## src/rtl/spi_fd_pkg.sv

```systemverilog
// spi_fd_pkg: shared state encoding and SPI mode constants for spi_slave_fd
package spi_fd_pkg;
  typedef enum logic {IDLE = 1'b0, XFER = 1'b1} state_t;
  localparam int CPOL_LOW = 0;
  localparam int CPOL_HIGH = 1;
  localparam int CPHA_LEAD = 0;
  localparam int CPHA_TRAIL = 1;
endpackage

```

## src/rtl/spi_fd_sync.sv

```systemverilog
// spi_sync: 2-flop synchronizer for one asynchronous SPI pin, reset to RST_VAL
module spi_sync
  import spi_fd_pkg::*;
#(
  parameter logic RST_VAL = 1'b0
) (
  input  logic clk,
  input  logic reset,
  input  logic d,
  output logic q
);
  logic m;
  // two-stage capture of the pin into the clk domain
  always_ff @(posedge clk or posedge reset)
    if (reset) {q, m} <= {2{RST_VAL}};
    else {q, m} <= {m, d};
endmodule

```

## src/rtl/spi_slave_fd.sv

```systemverilog
// spi_slave_fd: full-duplex SPI slave with rx/tx streams; define SPI_FD_OVERRUN_EN for a sticky rx_overrun flag
module spi_slave_fd
  import spi_fd_pkg::*;
#(
  parameter int N = 8,
  parameter int CPOL = CPOL_LOW,
  parameter int CPHA = CPHA_LEAD,
  parameter int LSB_FIRST = 0
) (
  input  logic         clk,
  input  logic         reset,
  input  logic         sck,
  input  logic         mosi,
  input  logic         cs_n,
  output logic         miso,
  output logic         miso_oe,
  output logic [N-1:0] rx_data,
  output logic         rx_valid,
  input  logic         rx_ready,
  input  logic [N-1:0] tx_data,
  input  logic         tx_valid,
  output logic         tx_ready,
  output logic         busy,
  output logic         rx_overrun
);
  localparam int CW = $clog2(N);
  state_t state;
  logic [CW-1:0] bit_cnt;
  logic [N-1:0] rx_sr, tx_sr, tx_buf, rx_next, tx_word;
  logic sck_s, sck_d, mosi_s, cs_s, miso_r, tx_full;
  logic rise, fall, lead, trail, smp, shf, active, done, load, tx_wr;
  spi_sync #(.RST_VAL(1'(CPOL))) u_sck (.clk(clk), .reset(reset), .d(sck), .q(sck_s));
  spi_sync #(.RST_VAL(1'b0)) u_mosi (.clk(clk), .reset(reset), .d(mosi), .q(mosi_s));
  spi_sync #(.RST_VAL(1'b1)) u_cs (.clk(clk), .reset(reset), .d(cs_n), .q(cs_s));
  // one extra delay on synchronized sck for edge detection
  always_ff @(posedge clk or posedge reset)
    if (reset) sck_d <= 1'(CPOL);
    else sck_d <= sck_s;
  assign rise = sck_s & ~sck_d;
  assign fall = ~sck_s & sck_d;
  assign lead = (CPOL == CPOL_HIGH) ? fall : rise;
  assign trail = (CPOL == CPOL_HIGH) ? rise : fall;
  assign smp = (CPHA == CPHA_TRAIL) ? trail : lead;
  assign shf = (CPHA == CPHA_TRAIL) ? lead : trail;
  assign active = (state == XFER) & ~cs_s;
  assign done = active & smp & (bit_cnt == '0);
  assign load = ((state == IDLE) & ~cs_s) | done;
  assign rx_next = (LSB_FIRST != 0) ? {mosi_s, rx_sr[N-1:1]} : {rx_sr[N-2:0], mosi_s};
  assign tx_word = tx_full ? tx_buf : '0;
  assign tx_wr = tx_valid & ~tx_full;
  assign tx_ready = ~tx_full;
  assign busy = (state == XFER);
  assign miso_oe = ~cs_s;
  assign miso = miso_r & miso_oe;
  // bit of the held TX word that goes out while bit_cnt has value c
  function automatic logic pick(input logic [N-1:0] w, input logic [CW-1:0] c);
    return (LSB_FIRST != 0) ? w[(N-1) - int'(c)] : w[c];
  endfunction
  // transfer FSM: miso is re-driven from bit_cnt on every shift edge, so the
  // shift edge right after a reload just repeats the already-presented first bit
  always_ff @(posedge clk or posedge reset)
    if (reset) begin
      state <= IDLE;
      bit_cnt <= CW'(N-1);
      rx_sr <= '0;
      tx_sr <= '0;
      miso_r <= 1'b0;
    end else if (cs_s) begin
      state <= IDLE;
      bit_cnt <= CW'(N-1);
      miso_r <= 1'b0;
    end else if (load) begin
      state <= XFER;
      bit_cnt <= CW'(N-1);
      tx_sr <= tx_word;
      miso_r <= pick(tx_word, CW'(N-1));
    end else if (active) begin
      if (smp) begin
        rx_sr <= rx_next;
        bit_cnt <= bit_cnt - 1'b1;
      end
      if (shf) miso_r <= pick(tx_sr, bit_cnt);
    end
  // receive stream: a completed word is dropped while an unaccepted one is held
  always_ff @(posedge clk or posedge reset)
    if (reset) begin
      rx_valid <= 1'b0;
      rx_data <= '0;
    end else if (done && (!rx_valid || rx_ready)) begin
      rx_valid <= 1'b1;
      rx_data <= rx_next;
    end else if (rx_ready) rx_valid <= 1'b0;
  // single-entry tx buffer, emptied by every shift-register load
  always_ff @(posedge clk or posedge reset)
    if (reset) begin
      tx_full <= 1'b0;
      tx_buf <= '0;
    end else begin
      tx_full <= tx_wr | (tx_full & ~load);
      if (tx_wr) tx_buf <= tx_data;
    end
`ifdef SPI_FD_OVERRUN_EN
  logic ovr;
  // sticky overrun, cleared by the next accepted word
  always_ff @(posedge clk or posedge reset)
    if (reset) ovr <= 1'b0;
    else if (rx_valid && rx_ready) ovr <= 1'b0;
    else if (done && rx_valid) ovr <= 1'b1;
  assign rx_overrun = ovr;
`else
  assign rx_overrun = 1'b0;
`endif
endmodule
```

## config.mk

```make
export PLATFORM = asap7
export DESIGN_NAME = spi_slave_fd
export DESIGN_NICKNAME = d
export VERILOG_FILES = /design/src/rtl/spi_fd_pkg.sv /design/src/rtl/spi_fd_sync.sv /design/src/rtl/spi_slave_fd.sv
export SDC_FILE = /design/constraint.sdc
export NUM_CORES = 1
export LEC_CHECK = 0
export ABC_AREA = 1
export BUFFER_PORTS_ARGS = -buffer_cell BUFx2_ASAP7_75t_R
export CORE_UTILIZATION = 55
export CORNER = TC
export DETAILED_ROUTE_END_ITERATION = 12
export PLACE_DENSITY = 0.89
export SLEW_MARGIN = 5
export SYNTH_ARGS = -nofsm -noshare
export SYNTH_HDL_FRONTEND = slang
export SYNTH_SLANG_ARGS = --single-unit
```

## constraint.sdc

```tcl
# times in ps, capacitances in fF
create_clock -name clk -period 670 [get_ports clk]
set_clock_uncertainty 20 [all_clocks]
set_input_delay 134 -clock clk [delete_from_list [all_inputs] [get_ports clk]]
set_output_delay 134 -clock clk [all_outputs]
set_load 0.5 [all_outputs]
```

Yosys cells after proc, flatten, opt, wreduce, memory -nomap -nowiden
Index checks and enable logic that the tools add are counted.
{ "word_totals": {"out_inout_bits": 14, "inputBits": 15, "word_cells": 63, "ff_bits": 45} }
{ "classes": {"mux": 15, "reduce_logical": 13, "n_addsub": 1, "n_lt_le_gt_ge": 1, "bitwise": 17} }
{ "op_table": {"columns": ["operator", "n"], "rows": [
  ["3-bit 2-to-1 mux", 4],
  ["1-bit bitwise AND", 9],
  ["1-bit 2-to-1 mux", 9],
  ["3-bit nonzero test", 3],
  ["8-bit 2-to-1 mux", 1],
  ["1-bit NOT", 6],
  ["2-bit AND reduction", 3],
  ["3-bit by 4-bit < comparator with 1-bit output, second input constant", 1],
  ["4-bit AND reduction", 1],
  ["2-bit nonzero test", 2],
  ["1-bit binary-select mux with 3-bit select", 1],
  ["3-bit zero test", 1],
  ["3-bit by 1-bit subtractor with 3-bit output, second input constant", 1],
  ["1-bit OR", 2],
  ["1-bit logical AND", 1],
  ["1-bit zero test", 1],
  ["1-bit logical OR", 1]
]} }

Logic depth before layout (Yosys ltp)
Gate-level depths: netlist of the first run.
{ "logic_depth": {"word_depth": 8, "depth_mapped": 8, "ltp_nobuf": 8} }

Modules after synthesis
From an unflattened synthesis of the first run, not the netlist that was laid out.
{ "hier_totals": {"hier_cells": 190, "hier_area_um2": 30.035} }
{ "modules_own_cells": {"columns": ["module", "n_inst", "area_each_um2", "seq_area_each_um2", "cells_each"], "rows": [
  ["spi_slave_fd", 1, 26.973, 14.784, 172],
  ["spi_sync", 3, 1.021, 0.758, 6]
]} }

Worst setup path before layout of the first run
No wires, ideal clock.
{ "synth_path": {"path_kind": "input-to-reg", "from": "input rx_ready", "to": "register rx_data[1]", "path_slack_ps": 388.0, "n_path_buf": 2, "arrival_time_ps": 243.2, "stages": 6, "setup_ps": 18.7, "required_ps": 631.3, "cell_sequence": "NOR2x1 -> OR3x1 -> BUFx6f -> BUFx12f -> NOR2x1 -> AO21x2"} }
{ "synth_via": {"elab_chain_len": 2} }
{ "synth_lines": {"columns": ["element", "line", "text"], "rows": [
  ["start: declaration", "spi_slave_fd.sv:19", "input logic rx_ready,"],
  ["1-bit logical OR", "spi_slave_fd.sv:89", "end else if (done && (!rx_valid || rx_ready)) begin"],
  ["1-bit logical AND", "spi_slave_fd.sv:89", null],
  ["end signal: assignment", "spi_slave_fd.sv:91", "rx_data <= rx_next;"],
  ["end: declaration", "spi_slave_fd.sv:17", "output logic [N-1:0] rx_data,"]
]} }
Every way passes these cells.
A chain may end at the register's enable or synchronous reset.

Worst setup path after layout of the first run
{ "layout_path": {"from": "register u_cs.q", "to": "output miso"} }
{ "layout_via": {"elab_chain_len": 2} }
{ "layout_lines": {"columns": ["element", "line", "text"], "rows": [
  ["start: declaration", "spi_fd_sync.sv:10", "output logic q"],
  ["start signal: assignment", "spi_fd_sync.sv:15", "if (reset) {q, m} <= {2{RST_VAL}};"],
  ["start signal: assignment", "spi_fd_sync.sv:16", "else {q, m} <= {m, d};"],
  ["1-bit NOT", "spi_slave_fd.sv:53", "assign miso_oe = ~cs_s;"],
  ["1-bit bitwise AND", "spi_slave_fd.sv:54", "assign miso = miso_r & miso_oe;"],
  ["end: declaration", "spi_slave_fd.sv:15", "output logic miso,"]
]} }
Every way passes these cells.

==> results of run 1 <==
[worst max path at each step]
stage / from / to / slack, ps / cells after the start
2_1_floorplan: reset / bit_cnt[0] / 336 / 1
3_3_place_gp: rx_ready / rx_data[0] / 353 / 5
3_5_place_dp: rx_ready / rx_data[5] / 347 / 5
4_1_cts: u_cs.q / miso / 317 / 3
5_1_grt: u_cs.q / miso / 310 / 3
6_report: u_cs.q / miso / 319 / 3
[state kept, by name (all words and copies together), names as in the netlist]
name / count
rx_valid: 1
u_cs.q: 1
u_cs.m: 1
tx_sr: 8
rx_data: 8
u_sck.m: 1
miso_r: 1
u_mosi.m: 1
u_sck.q: 1
tx_full: 1
busy: 1
u_mosi.q: 1
bit_cnt: 3
rx_sr: 7
tx_buf: 8
sck_d: 1
[cell families (layout without fill, tap and decap cells)]
kind of cell | count (synthesis) | after routing | synth area share, %
AO/OA/AOI/OAI | 56 | 56 | 19.91
other | 2 | 46 | 0.2972
buffers and inverters | 37 | 63 | 8.172
AND/OR/NAND/NOR | 41 | 41 | 13.67
flip-flops | 45 | 45 | 57.95
[cell type report]
cell class | count | area (um2)
fill | 251 | 16.46
tie | 46 | 2.012
multi-input combinational | 97 | 9.885
timing repair buffer | 27 | 1.968
inverter | 29 | 1.356
tap | 52 | 1.516
clock buffer | 6 | 0.4374
sequential | 45 | 17.06
clock inverter | 1 | 0.1021
[per-layer routing]
metal	vias to the layer above	global-route usage (%)	part of all wire, %
M1	663	-	-
M2	908	12.43	34
M3	78	13.03	54
M4	18	2.907	8.2
M5	0	2.203	3.5
M6	0	0	0
M7	-	0	0
[metrics by stage]
step	instance area [um2]	worst slack, ps	instances	total power [mW]
floorplan	31.36	335.8	225	0.1261
global placement	33.80	353.2	296	0.1306
detailed placement	33.80	347.0	296	0.1318
CTS	34.34	316.9	303	0.1645
global route	34.34	310.2	303	0.1694
finish	34.34	318.9	303	0.1637
[power by group]
group | internal, mW | switching [mW] | leakage [nW]
logic | 0.0176 | 0.0186 | 11.1
clock network | 0.0101 | 0.0241 | 0.537
registers | 0.0806 | 0.0128 | 7.63
[worst register-to-register path: stages, from the launching register on]
cell and delay [ps]:
DFFASRHQNx1 100, NAND3x2 38, OAI21x1 76, AND2x2 44, AOI21x1 12, OAI21x1 14
[cells in the mapped netlist, drive strengths merged]
master,count
OR3,3
AND3,1
AND2,4
NOR2,26
NAND3,1
DFFASRHQN,45
AO21,31
INV,29
OA21,2
TIELO,1
AOI21,3
OAI21,13
NAND2,6
TIEHI,1
BUF,8
OAI22,7
==> impl_metrics.tcl, run 1 <==
set metrics [dict create \
    drc_errors 0 \
    diodes 0 \
    cp_slowest_cell "DFFASRHQNx1" \
    path_buf_inv 2 \
    min_period_over_period_pct 52.40 \
    cts_htree_levels 2 \
    cts_sinks 45 \
    clk_latency_ps 55 \
    synth_warnings 1 \
    start_util_pct 57.95 \
    ys_seq_elements 45 \
    crit_chain "INVx3, NOR2x1, BUFx2" \
    postRouteWirelength_um 402 \
    path_clk_slew_ps 37 \
    grt-ovfl-total 0 \
    timing.setup.tns_ps 0 \
    holdPathEnd "u_mosi.q" \
    synth_top_area_share_pct 57.95 \
    synthTopCellsByArea "DFFASRHQNx1 58%, AO21x1 8.0%, NOR2x1 7.1%, OAI21x1 5.2%, INVx1 3.7%" \
    core_area_um2 50.80 \
    wl_m4_um 33 \
    start_kind "register" \
    dr.first_iter.drc_count 39 \
    r2r_cells 5 \
    status "finished, final reports clean" \
    critPathMaxStageDelay_ps 90 \
    cts_hold_buf 0 \
    final_util_pct 67.59 \
    end_kind "output pin" \
    regToRegEndpoint "miso_r" \
    cts_tree "built" \
    grt_first_pass_wirelength_um 699 \
    grt_max_degree 46 \
    synth_area_um2 29.44 \
    synth_area_leader_cell "DFFASRHQNx1" \
    die_h_um 9.315 \
    cp.required_ps 516 \
    whs_path_depth 1 \
    worstPathMaxFanout 5 \
    vdd_drop_max_mv 0.9217 \
    worst_slew_pin_slew_ps 209.1 \
    synth.avg_cell_area_um2 0.1626 \
    worstReg2RegStart "bit_cnt[0]" \
    power_density_nw_per_um2 4767 \
    cts_post_setup_buffers_inserted 0 \
    layout.nets 266 \
    synth.distinct_cells 23 \
    die_x_um 9.315 \
    p_leak_nw 19.25 \
    numPortBuffers 27 \
    hold_viol 0 \
    m3WireLength_um 216 \
    whs_ps 24.25 \
    hold_start "u_mosi.m" \
    drive_above_1_share_pct 21.51 \
    final_cell_mix "45 x DFFASRHQNx1, 45 x TIEHIx1, 33 x BUFx2, 27 x AO21x1" \
    maxCapViolCount 0 \
    boundaryPins 29 \
    areaGrowthSynthToFinish_pct 16.64 \
    die-area_um2 86.77 \
    cts_buffers 5 \
    cts-root-buf "BUFx2" \
    syn_inst 181 \
    hold_class "register to register" \
    drt_first_pass_iters 3 \
    postRouteAntennaNets 0 \
    dp_hpwl_um 313.8 \
    max_freq_mhz 2848 \
    min_period_ps 351.1 \
    wl_m2_um 138 \
    gp_congestion 0.5257 \
    grt_pass1_vias 1629 \
    reg2reg_slack_ps 349 \
    cpLargestDelayFamily "flip-flops" \
    grtUsageTotal_pct 6.230 \
    viasPerCell 5.502 \
    rsz0062_at_grt "no" \
    setup-violations-final 0 \
    avgRoutedWirePerCell_um 1.327 \
    slew_violations 0 \
    placementRows 26 \
    vias 1667 \
    clockBufferDepth 2 \
    cp.arrival_ps 197 \
    post_cts_resized 0 \
    slew_headroom_pct 34.66 \
    ys_seq_area_share_pct 57.95 \
    crit_type "register to output pin" \
]
No activity file was read; power rests on OpenSTA's default activity.
==> run 2: changes to the inputs <==
CORE_UTILIZATION = 52   (was 55)
PLACE_DENSITY = 0.88   (was 0.89)
clock period = 305 ps   (was 670 ps; I/O delays follow)
==> impl_metrics.tcl, run 2 (same netlist as run 1, synthesis figures left out) <==
set metrics [dict create \
    crit_type "register to output pin" \
    grtUsageTotal_pct 6.521 \
    diodes 0 \
    cts_sinks 45 \
    vdd_drop_max_mv 2.308 \
    start_util_pct 54.19 \
    grt_max_degree 28 \
    dr.first_iter.drc_count 23 \
    status "finished, final reports clean" \
    power_mw 0.3649 \
    slew_violations 0 \
    critPathMaxStageDelay_ps 89 \
    cts_htree_levels 2 \
    crit_end "miso" \
    dp_hpwl_um 327.8 \
    die_x_um 9.523 \
    fillCellCount 286 \
    clockBufferDepth 2 \
    reg2reg_slack_ps 33 \
    numPortBuffers 27 \
    postRouteWirelength_um 425 \
    worstPathMaxFanout 5 \
    power_density_nw_per_um2 10180 \
    die-area_um2 90.69 \
    worstReg2RegStart "u_cs.q" \
    layout.nets 285 \
    crit_chain "INVx3, NOR2x1, BUFx2" \
    hold_viol 0 \
    grt_first_pass_wirelength_um 755 \
    placementRows 27 \
    rsz0062_at_grt "no" \
    cts_tree "built" \
    clk_latency_ps 54 \
    drive_above_1_share_pct 27.04 \
    final_cell_mix "47 x BUFx2, 45 x DFFASRHQNx1, 45 x TIEHIx1, 27 x AO21x1" \
    cp.required_ps 224 \
    startpoint "u_cs.q" \
    min_period_ps 276.2 \
    max_freq_mhz 3620 \
    path_clk_slew_ps 38 \
    grt-ovfl-total 0 \
    core_area_um2 54.33 \
    start_kind "register" \
    gp_congestion 0.5007 \
    regToRegEndpoint "rx_data[7]" \
    grt_pass1_vias 1708 \
    regArea_um2 17.06 \
    drt_first_pass_iters 3 \
    die_h_um 9.523 \
    worst_slew_pin_slew_ps 125.4 \
    r2r_cells 7 \
    final_util_pct 66.00 \
    timing.setup.tns_ps 0 \
    vias 1783 \
    areaGrowthSynthToFinish_pct 21.79 \
    min_period_over_period_pct 90.57 \
    whs_ps 3.858 \
    p_leak_nw 20.87 \
    postRouteAntennaNets 0 \
    final_common_cell "BUFx2" \
    placed_cell_area_um2 34.29 \
    cp.arrival_ps 195 \
    hold_class "primary input to asynchronous set/reset pin" \
    boundaryPins 29 \
    setup-violations-final 0 \
    reg_top3 "rx_data (8), tx_buf (8), tx_sr (8)" \
    cp_slowest_cell "DFFASRHQNx1" \
    drc_errors 0 \
    viasPerCell 5.503 \
    end_kind "output pin" \
    multiInputGateArea_um2 9.885 \
    cts-root-buf "BUFx2" \
    slew_headroom_pct 60.81 \
    final_cell_area_um2 35.85 \
    cts_buffers 5 \
    avgRoutedWirePerCell_um 1.312 \
    maxCapViolCount 0 \
]
[run 2: cell count changes in the layout (fill, tap and decap cells not counted)]
cell / before / now
BUFx2: 33 / 47
BUFx3: 0 / 5
[run 2: layer usage]
metal	routed length, um	GRT usage [%]
M7	0	0
M6	0	0
M5	12	1.871
M4	50	2.894
M3	214	13.20
M2	146	14.00
[run 2: report_power, final]
part	leakage (nW)	internal, mW	switching [mW]	total, mW
clock network	0.537	0.0222	0.0535	0.0757
registers	7.63	0.177	0.0275	0.204
logic	12.7	0.0421	0.0426	0.0847
[run 2: cell type report]
type | count | share of cell area (%)
sequential | 45 | 47.58
multi-input combinational | 97 | 27.57
timing repair buffer | 46 | 9.557
tie | 46 | 5.612
tap | 54 | 4.392
inverter | 29 | 3.782
clock buffer | 6 | 1.220
clock inverter | 1 | 0.2847
[run 2: how the worst min path moves through the flow]
stage,start,to,slack (ps),cells after the start
after floorplan,u_cs.m,u_cs.q,27,1
after global placement,u_mosi.m,u_mosi.q,27,1
after detailed placement,u_mosi.m,u_mosi.q,27,1
after CTS,reset,rx_sr[0],6,2
after global routing,rx_ready,rx_valid,5,3
final,reset,u_mosi.q,4,2
[run 2: metrics by stage]
step           cells  worst slack [ps]
2_1_floorplan    225             43.81
3_3_place_gp     303             44.26
3_5_place_dp     303             40.23
4_1_cts          324             26.58
5_1_grt          324             20.93
6_report         324             28.77
[run 2: worst max-delay path: cells and delay by family, from the launching register on]
kind                   cells  cell delay, ps
DFF                        1              89
buffers and inverters      2              40
and+or+nand+nor            1              12
[run 2: repair_timing]
action | CTS | global route
resized for setup | 0 | 0
setup buffers | 0 | 0
hold endpoints to repair | 11 | 0
hold buffers | 14 | 0
==> run 3: changes to the inputs <==
CORE_UTILIZATION = 55   (was 52)
PLACE_DENSITY = 0.89   (was 0.88)
clock period = 295 ps   (was 305 ps; I/O delays follow)
==> impl_metrics.tcl, run 3 (same netlist as run 1, synthesis figures left out) <==
set metrics [dict create \
    multiInputGateArea_um2 9.885 \
    power_mw 0.3812 \
    max_freq_mhz 3866 \
    slew_headroom_pct 58.27 \
    critPathMaxStageDelay_ps 75 \
    start_kind "register" \
    placed_cell_area_um2 34.38 \
    postRouteAntennaNets 0 \
    end_kind "output pin" \
    min_period_over_period_pct 87.69 \
    regToRegEndpoint "tx_sr[4]" \
    cts_htree_levels 2 \
    reg2reg_slack_ps 43 \
    core_area_um2 50.80 \
    pwr-share-clk_pct 21.3 \
    startpoint "u_cs.q" \
    clockBufferDepth 2 \
    final_cell_area_um2 36.00 \
    fin_ws_ps 36.31 \
    whs_ps 3.437 \
    worstPathMaxFanout 4 \
    dpl_worst_slack_ps 46.78 \
    cts_buffers 5 \
    fillCellCount 221 \
    hold_class "primary input to asynchronous set/reset pin" \
    viasPerCell 5.574 \
    path_clk_slew_ps 37 \
    diodes 0 \
    r2r_cells 4 \
    cp.arrival_ps 180 \
    min_period_ps 258.7 \
    grtUsageTotal_pct 6.744 \
    areaGrowthSynthToFinish_pct 22.29 \
    drt_first_pass_iters 2 \
    cp_slowest_cell "DFFASRHQNx1" \
    timing.setup.tns_ps 0 \
    reg_top3 "rx_data (8), tx_buf (8), tx_sr (8)" \
    clk_latency_ps 56 \
    worstReg2RegStart "bit_cnt[1]" \
    status "finished, final reports clean" \
    avgRoutedWirePerCell_um 1.352 \
    regArea_um2 17.06 \
    vdd_drop_max_mv 2.226 \
    drc_errors 0 \
    numPortBuffers 27 \
    gp_congestion 0.4977 \
    rsz0062_at_grt "no" \
    final_common_cell "BUFx2" \
    grt_max_degree 30 \
    die_x_um 9.315 \
    hold_viol 0 \
    cts_post_setup_buffers_inserted 0 \
    p_leak_nw 21.22 \
    cts-root-buf "BUFx2" \
    setup-violations-final 0 \
    maxCapViolCount 0 \
    final_util_pct 70.87 \
    netSwitchingFraction_pct 33.84 \
    p_seq_share_pct 55.4 \
    dp.cells 302 \
    crit_type "register to output pin" \
    drive_above_1_share_pct 27.57 \
    switchingPower_mw 0.1290 \
    worst_slew_pin_slew_ps 133.5 \
    boundaryPins 29 \
    grt_first_pass_wirelength_um 759 \
    path_buf_inv 2 \
    dp_hpwl_um 326.5 \
    slew_violations 0 \
    power_density_nw_per_um2 10590 \
    cp.required_ps 216 \
    post_cts_resized 0 \
    start_util_pct 57.95 \
    grt-ovfl-total 0 \
    final_cells 324 \
    layout.nets 286 \
    dr.first_iter.drc_count 42 \
    comb_power_share_pct 23.2 \
    cpLargestDelayFamily "flip-flops" \
    cts_sinks 45 \
    vias 1806 \
    die_h_um 9.315 \
    crit_chain "BUFx3, BUFx2" \
    die-area_um2 86.77 \
    placementRows 26 \
    cts_tree "built" \
    grt_pass1_vias 1714 \
    cts_hold_buf 14 \
    intPower_mw 0.2522 \
    postRouteWirelength_um 438 \
    final_cell_mix "48 x BUFx2, 45 x DFFASRHQNx1, 45 x TIEHIx1, 27 x AO21x1" \
]
## run 3: cell types whose count changed in the layout (fill, tap and decap cells not counted), sizes merged
cell,delta
BUF,+2
## run 3: cell type report
type,instances,share of cell area [%]
Tie cell,46,5.589
Sequential cell,45,47.39
Clock buffer,7,1.418
Timing Repair Buffer,47,9.923
Multi-Input combinational cell,97,27.46
Tap cell,52,4.212
Inverter,29,3.767
Clock inverter,1,0.2430
## run 3: worst max-delay path by stage
stage / endpoint / depth (start not counted)
floorplan: bit_cnt[0] / 1
global placement: tx_sr[4] / 4
detailed placement: tx_sr[4] / 4
CTS: miso_oe / 2
global route: miso_oe / 2
finish: miso_oe / 2
## run 3: worst reg2reg max path, stage by stage (launching register included)
cell and delay (ps):
DFFASRHQNx1 91, NAND3x2 35, OAI21x1 29, BUFx3 38, OAI22x1 20
## run 3: power by group through the flow
stage	clock [mW]	combinational, mW	sequential, mW
floorplan	0	0.0738	0.213
global placement	0	0.0832	0.216
detailed placement	0	0.0849	0.216
CTS	0.0820	0.0882	0.211
global route	0.0874	0.0936	0.213
finish	0.0814	0.0885	0.211
## run 3: routing by layer
layer / GRT usage, % / wire (um) / vias to the layer above
M7: 0 / 0 / -
M6: 0 / 0 / 0
M5: 2.692 / 16 / 0
M4: 2.766 / 43 / 18
M3: 14.19 / 234 / 95
M2: 13.42 / 143 / 989
M1: - / - / 704
